--- src/rtl/handshake_monitor_if.sv ---
// handshake_monitor_if: monitored valid/ready/data bundle plus the monitor's counters and sticky error flags
interface handshake_monitor_if #(
   parameter int N_CH   = 3,
   parameter int DATA_W = 4,
   parameter int CNT_W  = 16
);
   logic                     clear;
   logic [N_CH-1:0]          valid;
   logic [N_CH-1:0]          ready;
   logic [N_CH*DATA_W-1:0]   data;
   logic [N_CH*CNT_W-1:0]    xfer_count;
   logic [N_CH-1:0]          err_drop;
   logic [N_CH-1:0]          err_change;
   logic [N_CH-1:0]          err_timeout;
   logic                     err_any;
   modport master (
      output clear, valid, ready, data,
      input  xfer_count, err_drop, err_change, err_timeout, err_any
   );
   modport slave (
      input  clear, valid, ready, data,
      output xfer_count, err_drop, err_change, err_timeout, err_any
   );
endinterface

--- src/rtl/handshake_monitor.sv ---
// handshake_monitor: per-channel valid/ready protocol checker with transfer counters and sticky error flags.
// Define HANDSHAKE_MONITOR_ASSERT_EN to compile per-channel concurrent assertions for drop/change/timeout.
module handshake_monitor #(
   parameter int N_CH      = 3,
   parameter int DATA_W    = 4,
   parameter int CNT_W     = 16,
   parameter int STALL_MAX = 16
) (
   input logic                CLK,
   input logic                RESET,
   handshake_monitor_if.slave mon
);
   typedef enum logic {IDLE, STALL} state_t;
   localparam logic [CNT_W-1:0] STALL_LIM = CNT_W'(STALL_MAX);
   localparam logic [CNT_W-1:0] CNT_MAX   = '1;
   state_t            state_q [N_CH];
   state_t            state_d [N_CH];
   logic [DATA_W-1:0] cap_q   [N_CH];
   logic [DATA_W-1:0] cap_d   [N_CH];
   logic [CNT_W-1:0]  stall_q [N_CH];
   logic [CNT_W-1:0]  stall_d [N_CH];
   logic [CNT_W-1:0]  cnt_q   [N_CH];
   logic [CNT_W-1:0]  cnt_d   [N_CH];
   logic [N_CH-1:0]   drop_q, drop_d, change_q, change_d, timeout_q, timeout_d;
   logic              any_q, any_d;
   logic [N_CH-1:0]   xfer, stall, stalled, drop_ev, change_ev, timeout_ev;
   logic [CNT_W-1:0]  stall_base [N_CH];
   logic [CNT_W-1:0]  cnt_base   [N_CH];
   // clear acts as a zero base, so an event in the same cycle still sets/increments
   always_comb begin
      for (int i = 0; i < N_CH; i++) begin
         xfer[i]       = mon.valid[i] & mon.ready[i];
         stall[i]      = mon.valid[i] & ~mon.ready[i];
         stalled[i]    = state_q[i] == STALL;
         drop_ev[i]    = stalled[i] & ~mon.valid[i];
         change_ev[i]  = stalled[i] & mon.valid[i] & (mon.data[i*DATA_W +: DATA_W] != cap_q[i]);
         stall_base[i] = mon.clear ? '0 : stall_q[i];
         cnt_base[i]   = mon.clear ? '0 : cnt_q[i];
         stall_d[i]    = !stall[i] ? '0 : (stall_base[i] >= STALL_LIM ? STALL_LIM : stall_base[i] + CNT_W'(1));
         timeout_ev[i] = stall_d[i] == STALL_LIM;
         cnt_d[i]      = (xfer[i] && cnt_base[i] != CNT_MAX) ? cnt_base[i] + CNT_W'(1) : cnt_base[i];
         state_d[i]    = stall[i] ? STALL : IDLE;
         cap_d[i]      = (stall[i] && (!stalled[i] || mon.clear)) ? mon.data[i*DATA_W +: DATA_W] : cap_q[i];
      end
      drop_d    = (mon.clear ? '0 : drop_q) | drop_ev;
      change_d  = (mon.clear ? '0 : change_q) | change_ev;
      timeout_d = (mon.clear ? '0 : timeout_q) | timeout_ev;
      any_d     = |{drop_d, change_d, timeout_d};
   end
   always_ff @(posedge CLK) begin
      if (RESET) begin
         for (int i = 0; i < N_CH; i++) begin
            state_q[i] <= IDLE;
            cap_q[i]   <= '0;
            stall_q[i] <= '0;
            cnt_q[i]   <= '0;
         end
         drop_q    <= '0;
         change_q  <= '0;
         timeout_q <= '0;
         any_q     <= 1'b0;
      end else begin
         for (int i = 0; i < N_CH; i++) begin
            state_q[i] <= state_d[i];
            cap_q[i]   <= cap_d[i];
            stall_q[i] <= stall_d[i];
            cnt_q[i]   <= cnt_d[i];
         end
         drop_q    <= drop_d;
         change_q  <= change_d;
         timeout_q <= timeout_d;
         any_q     <= any_d;
      end
   end
   always_comb begin
      for (int i = 0; i < N_CH; i++) mon.xfer_count[i*CNT_W +: CNT_W] = cnt_q[i];
   end
   assign mon.err_drop    = drop_q;
   assign mon.err_change  = change_q;
   assign mon.err_timeout = timeout_q;
   assign mon.err_any     = any_q;
`ifdef HANDSHAKE_MONITOR_ASSERT_EN
   for (genvar g = 0; g < N_CH; g++) begin : g_chk
      a_drop: assert property (@(posedge CLK) disable iff (RESET) !drop_ev[g])
         else $error("handshake_monitor: valid dropped while stalled on channel %0d", g);
      a_change: assert property (@(posedge CLK) disable iff (RESET) !change_ev[g])
         else $error("handshake_monitor: payload changed while stalled on channel %0d", g);
      a_timeout: assert property (@(posedge CLK) disable iff (RESET) !timeout_ev[g])
         else $error("handshake_monitor: stall timeout on channel %0d", g);
   end
`else
`endif
endmodule

--- src/flat_wrapper.sv ---
// flat-port wrapper written by rule: the top's interface ports become plain ports
module handshake_monitor_flat 
#(
   parameter int N_CH      = 3,
   parameter int DATA_W    = 4,
   parameter int CNT_W     = 16,
   parameter int STALL_MAX = 16
)
  (CLK, RESET, mon_clear, mon_valid, mon_ready, mon_data, mon_xfer_count, mon_err_drop, mon_err_change, mon_err_timeout, mon_err_any);
  handshake_monitor_if #(.N_CH(N_CH), .DATA_W(DATA_W), .CNT_W(CNT_W)) mon_i ();
  input logic CLK;
  input logic RESET;
  input wire logic [$bits(mon_i.clear)-1:0] mon_clear;
  input wire logic [$bits(mon_i.valid)-1:0] mon_valid;
  input wire logic [$bits(mon_i.ready)-1:0] mon_ready;
  input wire logic [$bits(mon_i.data)-1:0] mon_data;
  output wire logic [$bits(mon_i.xfer_count)-1:0] mon_xfer_count;
  output wire logic [$bits(mon_i.err_drop)-1:0] mon_err_drop;
  output wire logic [$bits(mon_i.err_change)-1:0] mon_err_change;
  output wire logic [$bits(mon_i.err_timeout)-1:0] mon_err_timeout;
  output wire logic [$bits(mon_i.err_any)-1:0] mon_err_any;
  assign mon_i.clear = mon_clear;
  assign mon_i.valid = mon_valid;
  assign mon_i.ready = mon_ready;
  assign mon_i.data = mon_data;
  assign mon_xfer_count = mon_i.xfer_count;
  assign mon_err_drop = mon_i.err_drop;
  assign mon_err_change = mon_i.err_change;
  assign mon_err_timeout = mon_i.err_timeout;
  assign mon_err_any = mon_i.err_any;
  handshake_monitor #(.N_CH(N_CH), .DATA_W(DATA_W), .CNT_W(CNT_W), .STALL_MAX(STALL_MAX)) u_core (.CLK(CLK), .RESET(RESET), .mon(mon_i));
endmodule
--- config.mk ---
export PLATFORM = asap7
export DESIGN_NAME = handshake_monitor_flat
export DESIGN_NICKNAME = d
export VERILOG_FILES = /design/src/rtl/handshake_monitor_if.sv /design/src/rtl/handshake_monitor.sv /design/src/flat_wrapper.sv
export SDC_FILE = /design/constraint.sdc
export NUM_CORES = 1
export LEC_CHECK = 0
export BUFFER_PORTS_ARGS = -buffer_cell BUFx2_ASAP7_75t_R
export CAP_MARGIN = 20
export CORE_MARGIN = 1
export CORE_UTILIZATION = 50
export CORNER = WC
export DETAILED_ROUTE_END_ITERATION = 8
export GPL_TIMING_DRIVEN = 0
export PLACE_DENSITY = 0.74
export SLEW_MARGIN = 20
export SYNTH_ARGS = -nofsm -noshare
export SYNTH_HDL_FRONTEND = slang
export SYNTH_SLANG_ARGS = --single-unit
--- constraint.sdc ---
# times in ps, capacitances in fF
create_clock -name CLK -period 540 [get_ports CLK]
set_input_delay 81 -clock CLK [delete_from_list [all_inputs] [get_ports CLK]]
set_output_delay 81 -clock CLK [all_outputs]
set_load 5 [all_outputs]
* Word level (Yosys, flattened, before mapping)
Memories as Yosys holds them, arrays and structs flattened.
Index checks and enable logic that the tools add are counted.
** Word-level totals
- Register bits after elaboration :: 10
- Bits in latches :: 0
- Memory bits (writable) :: 111
- Memory bits (read-only) :: 0
- Bits of input ports :: 21
- Output and inout port bits :: 58
- Logic and storage cells :: 114
- Memories :: 4
** Cells by class
- $add $sub $neg :: 6
- $mul :: 0
- Divide/modulo/power cells :: 0
- $lt $le $gt $ge :: 3
- Equality and inequality tests :: 9
- Shift-type cells :: 0
- Muxes and demuxes :: 39
- Bitwise operators :: 36
- Reductions and logical operators :: 13
** Memories
- u_core.cnt_q :: words 3, bits a word 16, read ports 3, clocked after memory_dff 0, write ports 3, line handshake_monitor.sv:22 : logic [CNT_W-1:0] cnt_q [N_CH];
- u_core.stall_q :: words 3, bits a word 16, read ports 3, clocked after memory_dff 0, write ports 3, line handshake_monitor.sv:20 : logic [CNT_W-1:0] stall_q [N_CH];
- u_core.cap_q :: words 3, bits a word 4, read ports 3, clocked after memory_dff 0, write ports 3, line handshake_monitor.sv:18 : logic [DATA_W-1:0] cap_q [N_CH];
- u_core.state_q :: words 3, bits a word 1, read ports 3, clocked after memory_dff 0, write ports 3, line handshake_monitor.sv:16 : state_t state_q [N_CH];
** Operators with widths (count)
- 2-to-1 mux 16 bit :: 21
- adder 16 x 1 -> 16 bit, second input constant :: 6
- equality test 16 x 5 -> 1 bit, second input constant :: 3
- greater-or-equal comparator 16 x 5 -> 1 bit, second input constant :: 3
- inequality test 16 bit, second input constant :: 3
- 2-to-1 mux 4 bit :: 6
- bitwise AND 1 bit :: 15
- inequality test 4 bit :: 3
- bitwise OR 1 bit :: 12
- 2-to-1 mux 1 bit :: 9
- 2-to-1 mux 3 bit :: 3
- bitwise OR 3 bit :: 3
- OR reduction 9 bit :: 1
- logical AND 1 bit :: 6
- inverter 1 bit :: 6
- logical NOT 1 bit :: 3
- logical OR 1 bit :: 3

* Depth between registers and ports, before layout
Gate-level depths: netlist of the first run.
- Word-level depth :: 7
- Mapped depth :: 8
- Depth with buffers taken out :: 5

* Worst setup path before layout of the first run
OpenSTA, ideal clock, no wires.
- Kind :: in2reg
- From :: input port mon_clear
- To :: memory u_core.cnt_q[1][15] (netlist: u_core.cnt_q[0][31])
- Library setup time :: 29.9 ps
- Arrival :: 436.2 ps
- Data required time :: 510.1 ps
- Slack :: 73.9 ps
- Stages :: 6
- Buffers on the path :: 1
- Path through :: BUFx6f -> OR5x1 -> OR3x2 -> OR4x1 -> OR5x1 -> OAI21x1
** RTL lines
- start, declared :: line flat_wrapper.sv:13 : input wire logic [$bits(mon_i.clear)-1:0] mon_clear;
- end, declared :: line handshake_monitor.sv:22

==> results.md, run 1 <==
* DP HPWL at 989 um
* Crit path DAT at 557 ps
* CTS Hold Bufs at 0
* Clk pwr share at 35.5%
* Die H at 13.5 um
* Worst-Skew Late Latency at 95 ps
* Worst IR drop on VDD at 1.81 mV
* CTS tree: built
* Worst Path Buf+Inv at 0
* Total gr overflow at 0
* Crit path top cell by count: OR5x1
* Setup Buffers After CTS at 0
* Switching power total at 0.0708 mW
* Post-route clock period utilization at 89.6%
* Worst-path fanout max at 7
* Largest net degree at the start of global routing at 16
* Die width at 13.5 um
* Final number of hold-violating endpoints at 0
* PortBufs at 77
* Critical path endpoint category: flop
* Number of synthesis warnings at 5
* CP delay by family, top: simple AND/OR/NAND/NOR gates
* Combinational Power Share at 10.0%
* Final Skew at 6.39 ps
* Main synth FF type: DFFHQNx1
* Worst path slowest cell: DFFHQNx1
* DR vias at 4,858
* GP Congestion at 0.550
* Fmax at 2070 MHz
* RSZ-0062 raised after global routing: no
* Syn nets at 542
* Fin. max-slew vios at 0
* Max-cap violation count at 0
* Register area share after synthesis at 39.0%
* Setup ws final at 55.9 ps
* Synth async-reset ratio at 0%
* Initial Util at 50.7%
* Slew @ Worst Pin at 127 ps
* Die Area at 182 um^2
* Status: complete, no violations
* CTS Buf Count at 9
* Post-synthesis cell count at 521
* Routed wire length at 1.34 mm
* Max_slew headroom at 60.4%
* Post-CTS sizing at 0
* Leak Pwr at 1010 nW
* Nets at 630
* Register bit total from synthesis at 88
* P per Cell Area at 3780 nW/um^2
* Setup TNS at 0 ps
* Drt via density at 6.96
* DP Worst Slack at 10.7 ps
* CTS clock-pin slew for the worst setup and hold paths at 41 ps
* Crit-path cells: OR5x1, OR3x2, OR4x1, OR5x1, OAI21x1
* First-pass GRT wire length at 2.08 mm
* Avg Inst Size Synth at 0.126 um^2
* Tmin final at 484 ps
* Leading cell type in the layout, fill and taps excluded: BUFx2
* Worst hold slack at 36.0 ps
* Max incr delay on CP at 110 ps
* Longest Clk Path Bufs at 2
* Switching share of power at 24.6%
* GR Util All Layers at 8.95%
* I/O pin cnt at 79
* Root Buffer: BUFx4
* First drt pass iteration count at 3
* # diodes at 0
* WL/cell at 1.91 um
* DRC Markers at 0
* # setup viols final at 0
* Sequential power share at 54.5%
* Core Region at 130 um^2
* Clock sink count at 88
* Most frequent cells in the layout: BUFx2 (117), DFFHQNx1 (88), INVx1 (71)
* Required time of the worst setup path at 613 ps
* Final ANT Viol Nets at 0
* Hold crit path type: in2reg
* Number of global-route vias before repair at 4,541
* Mapped cell area at 65.8 um^2
* Netlist cell types at 29
* Layout area overhead at 15.3%
* P_int at 0.215 mW
* Setup Crit Path Kind: reg2reg
* Startpoint Class: flop
* Layout cell share with drive strength beyond 1 at 40.6%
* Fill count at 697
* H-tree level count at 3
* Iter 0 DRT Violations at 100
* # rows at 42
==> path summary, 6_finish.rpt <==
path	to	start	slack, ps	cells past startpoint
worst min register to register	u_core.cnt_q[0][31]	u_core.cnt_q[0][31]	81	1
worst min-delay path	u_core.mon.err_drop[2]	mon_valid[2]	36	3
worst max register to register	u_core.cnt_q[0][31]	u_core.cnt_q[0][20]	56	5
worst max-delay path	u_core.cnt_q[0][31]	u_core.cnt_q[0][20]	56	5
==> per-stage QoR <==
| stage | power [mW] | instances | cell area [um^2] | utilization (%) |
|---|---|---|---|---|
| detailed placement | 0.192 | 682 | 73.9 | 56.9 |
| floorplan | 0.185 | 521 | 65.8 | - |
| CTS | 0.289 | 698 | 75.9 | 58.4 |
| finish | 0.287 | 698 | 75.9 | 58.4 |
| global route | 0.295 | 698 | 75.9 | 58.4 |
| global placement | 0.191 | 682 | 73.9 | 56.9 |
==> logic make-up (layout without fill, tap and decap cells) <==
family          count (synthesis)  in the layout  share of synthesized area, %
flops                          88             88                          39.0
simple gates                  195            195                          27.4
xor+xnor                       30             30                          7.31
buf+inv                       112            205                          9.37
compound gates                 96             96                          17.0
==> layout make-up <==
cell class	count	area, um^2	share of cell area, %
well taps	84	2.45	3.23
flip-flops and latches	88	25.7	33.8
clock buffers	11	1.56	2.06
multi-input cells	321	34.0	44.8
inverters	71	3.11	4.09
clock inverters	5	0.423	0.557
plain buffers	41	3.06	4.04
repair buffers	77	5.61	7.40
==> tightest hold or removal path, stage by stage <==
cell and delay (ps):
BUFx2 29, OA22x2 33, NOR2x1 12
==> state kept, by name (all words and copies together) (netlist names) <==
register and cells:
u_core.cnt_q 48, u_core.stall_q 15, u_core.cap_q 12, u_core.mon.err_change 3, u_core.mon.err_drop 3, u_core.mon.err_timeout 3, u_core.state_q 3, u_core.mon.err_any 1
==> Yosys cell counts (3+ instances only) <==
| cell | n | area, um^2 |
|---|---|---|
| OA211x2 | 30 | 3.50 |
| BUFx2 | 40 | 2.92 |
| OA22x2 | 6 | 0.875 |
| AND4x1 | 6 | 0.612 |
| AO21x1 | 12 | 1.05 |
| OR5x1 | 21 | 2.45 |
| OR3x1 | 25 | 2.19 |
| OAI21x1 | 19 | 2.22 |
| DFFHQNx1 | 88 | 25.7 |
| INVx1 | 71 | 3.11 |
| NOR2x1 | 35 | 3.06 |
| OR2x2 | 13 | 1.14 |
| OR4x1 | 9 | 0.919 |
| OA21x2 | 11 | 1.12 |
| AND3x1 | 29 | 2.54 |
| AOI21x1 | 7 | 0.816 |
| AO221x1 | 3 | 0.437 |
| XOR2x2 | 16 | 2.57 |
| NAND2x1 | 30 | 2.62 |
| AOI211x1 | 3 | 0.525 |
| XNOR2x2 | 14 | 2.25 |
| AND2x2 | 24 | 2.10 |
==> routing by layer <==
metal	wire [um]	part of all wire [%]	vias to the layer above	global-route usage (%)
M1	-	-	1930	-
M6	0	0	0	0
M3	657	49	252	18.4
M7	0	0	-	0
M2	521	39	2628	19.7
M4	118	8.8	48	2.54
M5	39	2.9	0	2.93
==> power by group through the flow <==
stage               Sequential [mW]  Clock, mW  Combinational (mW)
floorplan                     0.163          0              0.0218
global placement              0.163          0              0.0284
detailed placement            0.163          0              0.0286
CTS                           0.156      0.104              0.0287
global route                  0.157      0.108              0.0300
finish                        0.156      0.102              0.0286
(Power assumes the default switching activity.)
==> inputs of run 2 (changes only) <==
--- a/config.mk
+++ b/config.mk
@@ -5,14 +5,14 @@
 export SDC_FILE = /design/constraint.sdc
 export NUM_CORES = 1
 export LEC_CHECK = 0
-export BUFFER_PORTS_ARGS = -buffer_cell BUFx2_ASAP7_75t_R
 export CAP_MARGIN = 20
 export CORE_MARGIN = 1
 export CORE_UTILIZATION = 50
 export CORNER = WC
 export DETAILED_ROUTE_END_ITERATION = 8
+export DONT_BUFFER_PORTS = 1
 export GPL_TIMING_DRIVEN = 0
-export PLACE_DENSITY = 0.74
+export PLACE_DENSITY = 0.68
 export SLEW_MARGIN = 20
 export SYNTH_ARGS = -nofsm -noshare
 export SYNTH_HDL_FRONTEND = slang
==> run 2 against run 1 <==
  * Via count shrank 8.2%
  * Critical path depth unchanged
  * Combinational power down 13%
  * Utilization down 4.1 points
  * Sequential cell count unchanged
  * Critical endpoint unchanged
  * Global-route usage shrank 0.072 points
  * First-iteration DRC count fell by 32%
  * Maximum frequency fell by 1.1%
==> results.md, run 2 (synthesis results as in run 1) <==
* Clk pwr share at 36.9%
* Slew @ Worst Pin at 138 ps
* H-tree level count at 3
* Crit path DAT at 562 ps
* Routed wl M4 at 125 um
* Final ANT Viol Nets at 0
* Sequential power share at 54.4%
* WL/cell at 2.11 um
* CTS tree: built
* Die width at 13.5 um
* Multi-input logic area at 34.0 um^2
* Die H at 13.5 um
* DR vias at 4,462
* Total gr overflow at 0
* Worst-path fanout max at 7
* Required time of the worst setup path at 612 ps
* Hold crit path type: in2reg
* Max_slew headroom at 56.9%
* GP Congestion at 0.538
* Drt via density at 7.15
* Combinational Power Share at 8.7%
* First drt pass iteration count at 4
* Routed M2 length at 520 um
* Fmax at 2040 MHz
* Final number of hold-violating endpoints at 0
* Max-cap violation count at 0
* Root Buffer: BUFx4
* Dpl cells at 605
* Top Registers: u_core.cnt_q: 48 flops, u_core.stall_q: 15 flops, u_core.cap_q: 12 flops
* Worst-Skew Late Latency at 95 ps
* DRC Markers at 0
* P per Cell Area at 4080 nW/um^2
* GR Util All Layers at 8.88%
* # diodes at 0
* Routed wire length at 1.32 mm
* Clock sink count at 88
* Status: complete, no violations
* CTS clock-pin slew for the worst setup and hold paths at 38 ps
* Max reg flops at 48
* Switching share of power at 22.3%
* Fill count at 718
* Core Region at 130 um^2
* Layout cell share with drive strength beyond 1 at 32.4%
* Layout area overhead at 7.24%
* Worst R2R Setup Slack at 50 ps
* Longest Clk Path Bufs at 2
* Critical path endpoint category: flop
* I/O pin cnt at 79
* Post-route clock period utilization at 90.7%
* Initial Util at 50.7%
* P_int at 0.223 mW
* RSZ-0062 raised after global routing: no
* # setup viols final at 0
* Number of global-route vias before repair at 4,136
* # rows at 42
* Switching power total at 0.0643 mW
* Final Util at 54.4%
* Setup Crit Path Kind: reg2reg
* PortBufs at 0
* Startpoint Class: flop
* Iter 0 DRT Violations at 68
* Die Area at 182 um^2
* First-pass GRT wire length at 2.03 mm
* Fin. max-slew vios at 0
* Non-Filler Instances at 624
* CTS Buf Count at 9
* Leading cell type in the layout, fill and taps excluded: DFFHQNx1
* Worst IR drop on VDD at 1.57 mV
* Setup Buffers After CTS at 0
* Largest net degree at the start of global routing at 14
* Most frequent cells in the layout: DFFHQNx1 (88), INVx1 (71), BUFx2 (46)
* Tmin final at 490 ps
* Storage element area at 25.7 um^2
* DP HPWL at 963 um
* Setup TNS at 0 ps
* Leak Pwr at 875 nW
* Final Skew at 5.83 ps
* Routed wl M3 at 622 um
* Nets at 556
* Largest Register: u_core.cnt_q
-- run 2: final timing paths --
path,cells after the start,end,from
max,5,u_core.cnt_q[0][31],u_core.cnt_q[0][18]
min,2,u_core.state_q[0][0],mon_valid[0]
max reg2reg,5,u_core.cnt_q[0][31],u_core.cnt_q[0][18]
min reg2reg,1,u_core.cnt_q[0][31],u_core.cnt_q[0][31]
-- run 2: per-layer routing --
| metal | global-route usage [%] | vias to the layer above | share of wire [%] |
|---|---|---|---|
| M7 | 0 | - | 0 |
| M6 | 0 | 0 | 0 |
| M5 | 2.38 | 0 | 3.6 |
| M4 | 4.39 | 53 | 9.5 |
| M3 | 17.6 | 232 | 47 |
| M2 | 19.1 | 2395 | 40 |
| M1 | - | 1782 | - |
-- run 2: per-stage QoR --
step,cell area (um^2),worst slack [ps],hold WS [ps],total power [mW]
global route,70.6,45.0,3.34,0.295
CTS,70.5,55.2,1.15,0.289
detailed placement,68.3,54.6,83.1,0.188
finish,70.6,50.4,10.1,0.288
global placement,68.3,53.6,82.3,0.188
floorplan,65.8,73.9,78.2,0.185
-- run 2: power by group through the flow --
stage / combinational, mW / clock (mW) / sequential (mW)
3_5_place_dp: 0.0247 / 0 / 0.163
2_1_floorplan: 0.0218 / 0 / 0.163
4_1_cts: 0.0250 / 0.107 / 0.157
3_3_place_gp: 0.0246 / 0 / 0.163
5_1_grt: 0.0262 / 0.112 / 0.157
6_report: 0.0250 / 0.106 / 0.157
-- run 2: critical path, stage by stage (launching register included) --
cell and delay (ps):
DFFHQNx1 116, OR5x1 87, OR3x2 76, OR4x1 86, OR5x1 85, OAI21x1 16
-- run 2: area by class of cell --
class	instances	area share, %
plain buffers	41	4.34
clock buffers	16	2.97
inverters	71	4.40
multi-input cells	321	48.2
flip-flops and latches	88	36.3
well taps	84	3.47
repair buffers	3	0.310
-- run 2: repair_timing --
action / in CTS / in global routing
hold endpoints to repair: 2 / 1
hold buffers: 2 / 1
resized for setup: 0 / 0
==> inputs of run 3 (changes only) <==
--- a/config.mk
+++ b/config.mk
@@ -7,12 +7,11 @@
 export LEC_CHECK = 0
 export CAP_MARGIN = 20
 export CORE_MARGIN = 1
-export CORE_UTILIZATION = 50
+export CORE_UTILIZATION = 40
 export CORNER = WC
 export DETAILED_ROUTE_END_ITERATION = 8
 export DONT_BUFFER_PORTS = 1
 export GPL_TIMING_DRIVEN = 0
-export PLACE_DENSITY = 0.68
 export SLEW_MARGIN = 20
 export SYNTH_ARGS = -nofsm -noshare
 export SYNTH_HDL_FRONTEND = slang
==> constraint.sdc (replaced) <==
# times in ps, capacitances in fF
create_clock -name CLK -period 540 [get_ports CLK]
set_input_delay 54 -clock CLK [delete_from_list [all_inputs] [get_ports CLK]]
set_output_delay 54 -clock CLK [all_outputs]
set_load 5 [all_outputs]
==> run 3 against run 2 <==
  * First-iteration DRC count increased by 130%
  * Non-clock buffer count increased by 18
  * Utilization decreased by 10 points
  * Clock power decreased by 16%
  * Clock-buffer cell count decreased by 5
  * Highest routed layer unchanged
  * Critical endpoint unchanged
  * Hold slack about the same
  * Sequential power about the same
  * Final area increased by 1.6%
  * Via count increased by 3.4%
  * Routed wire length increased by 8.2%
==> results.md, run 3 (synthesis results as in run 1) <==
* Worst hold slack at 10.0 ps
* CTS clock-pin slew for the worst setup and hold paths at 45 ps
* Max-cap violation count at 0
* Clock sink count at 88
* Setup ws final at 41.2 ps
* # diodes at 0
* Core Region at 162 um^2
* Drt via density at 7.08
* Worst hold stages at 3
* Final ANT Viol Nets at 0
* Setup Buffers After CTS at 0
* Die H at 14.8 um
* Routed wire length at 1.42 mm
* Iter 0 DRT Violations at 153
* DP HPWL at 1.03 mm
* Tmin final at 499 ps
* Worst-Skew Late Latency at 98 ps
* Leading cell type in the layout, fill and taps excluded: DFFHQNx1
* Top Registers: u_core.cnt_q: 48 flops, u_core.stall_q: 15 flops, u_core.cap_q: 12 flops
* Layout cell share with drive strength beyond 1 at 34.6%
* # rows at 47
* Root Buffer: BUFx4
* Final Skew at 8.73 ps
* Max reg flops at 48
* Max_slew headroom at 56.3%
* CTS Buf Count at 9
* Largest Register: u_core.cnt_q
* Status: complete, no violations
* Setup Crit Path Kind: reg2reg
* P per Cell Area at 3800 nW/um^2
* Reg2reg path depth at 5
* Total gr overflow at 0
* Longest Clk Path Bufs at 2
* Initial Util at 40.5%
* DR vias at 4,614
* Layout area overhead at 8.97%
* Nets at 574
* Post-route clock period utilization at 92.4%
* # setup viols final at 0
* Hold crit path type: in2reg
* DP Worst Slack at 56.8 ps
* Required time of the worst setup path at 613 ps
* H-tree level count at 3
* Largest net degree at the start of global routing at 16
* Crit path DAT at 572 ps
* Startpoint Class: flop
* Number of global-route vias before repair at 4,202
* Critical path endpoint category: flop
* PortBufs at 0
* Fmax at 2000 MHz
* DRC Markers at 0
* GP Congestion at 0.554
* First drt pass iteration count at 4
* GR Util All Layers at 7.80%
* RSZ-0062 raised after global routing: no
* I/O pin cnt at 79
* Die Area at 220 um^2
* First-pass GRT wire length at 2.17 mm
* Final number of hold-violating endpoints at 0
* Worst-path fanout max at 7
* CTS tree: built
* Fin. max-slew vios at 0
* Leak Pwr at 882 nW
* Setup TNS at 0 ps
* Worst IR drop on VDD at 1.32 mV
* WL/cell at 2.18 um
* Slew @ Worst Pin at 140 ps
* Most frequent cells in the layout: DFFHQNx1 (88), INVx1 (71), BUFx2 (61)
* Die width at 14.8 um
==> run 3: cell types whose count changed in the layout (fill, tap and decap cells not counted) <==
cell,before,now
BUFx24,1,0
INVx5,0,1
BUFx4f,1,2
INVx3,0,2
BUFx2,46,61
INVx6,0,2
BUFx10,2,0
==> run 3: final timing paths <==
| path | from | endpoint | slack, ps |
|---|---|---|---|
| setup / recovery | u_core.cnt_q[0][18] | u_core.cnt_q[0][31] | 41 |
| setup reg to reg | u_core.cnt_q[0][18] | u_core.cnt_q[0][31] | 41 |
| hold reg to reg | u_core.cnt_q[0][31] | u_core.cnt_q[0][31] | 86 |
| hold / removal | mon_valid[0] | u_core.mon.err_timeout[0] | 10 |
==> run 3: timing repair <==
action,CTS,global route
resized for setup,0,0
hold endpoints to repair,16,9
hold buffers,12,9
==> run 3: final cells by class <==
type	count	area (um^2)
fill	837	90.7
tap	94	2.74
multi-input combinational	321	34.0
inverter	71	3.11
sequential	88	25.7
clock buffer	11	1.15
buffer	41	3.06
clock inverter	5	0.481
timing repair buffer	21	1.53
==> run 3: metal layers <==
metal,wire [um],GRT usage (%),part of all wire [%],vias to the layer above
M1,-,-,-,1818
M2,584,17.4,41,2495
M3,666,14.9,47,253
M4,134,3.95,9.4,48
M5,40,1.91,2.8,0
M6,0,0,0,0
M7,0,0,0,-
==> run 3: critical path, stage by stage, from the launching register on <==
cell,delay [ps]
DFFHQNx1,118
OR5x1,87
OR3x2,77
OR4x1,89
OR5x1,85
OAI21x1,15
==> run 3: per-stage QoR <==
step	power, mW	instances	util [%]	instance area, um^2
2_1_floorplan	0.185	521	-	65.8
3_3_place_gp	0.188	615	42.2	68.6
6_report	0.272	652	44.2	71.7
3_5_place_dp	0.188	615	42.2	68.6
5_1_grt	0.281	652	44.2	71.7
4_1_cts	0.274	643	43.8	71.1
==> run 3: power by group <==
part	total [mW]	internal (mW)	switching, mW
Sequential	0.156	0.154	0.00230
Combinational	0.0272	0.0130	0.0135
Clock	0.0887	0.0333	0.0554
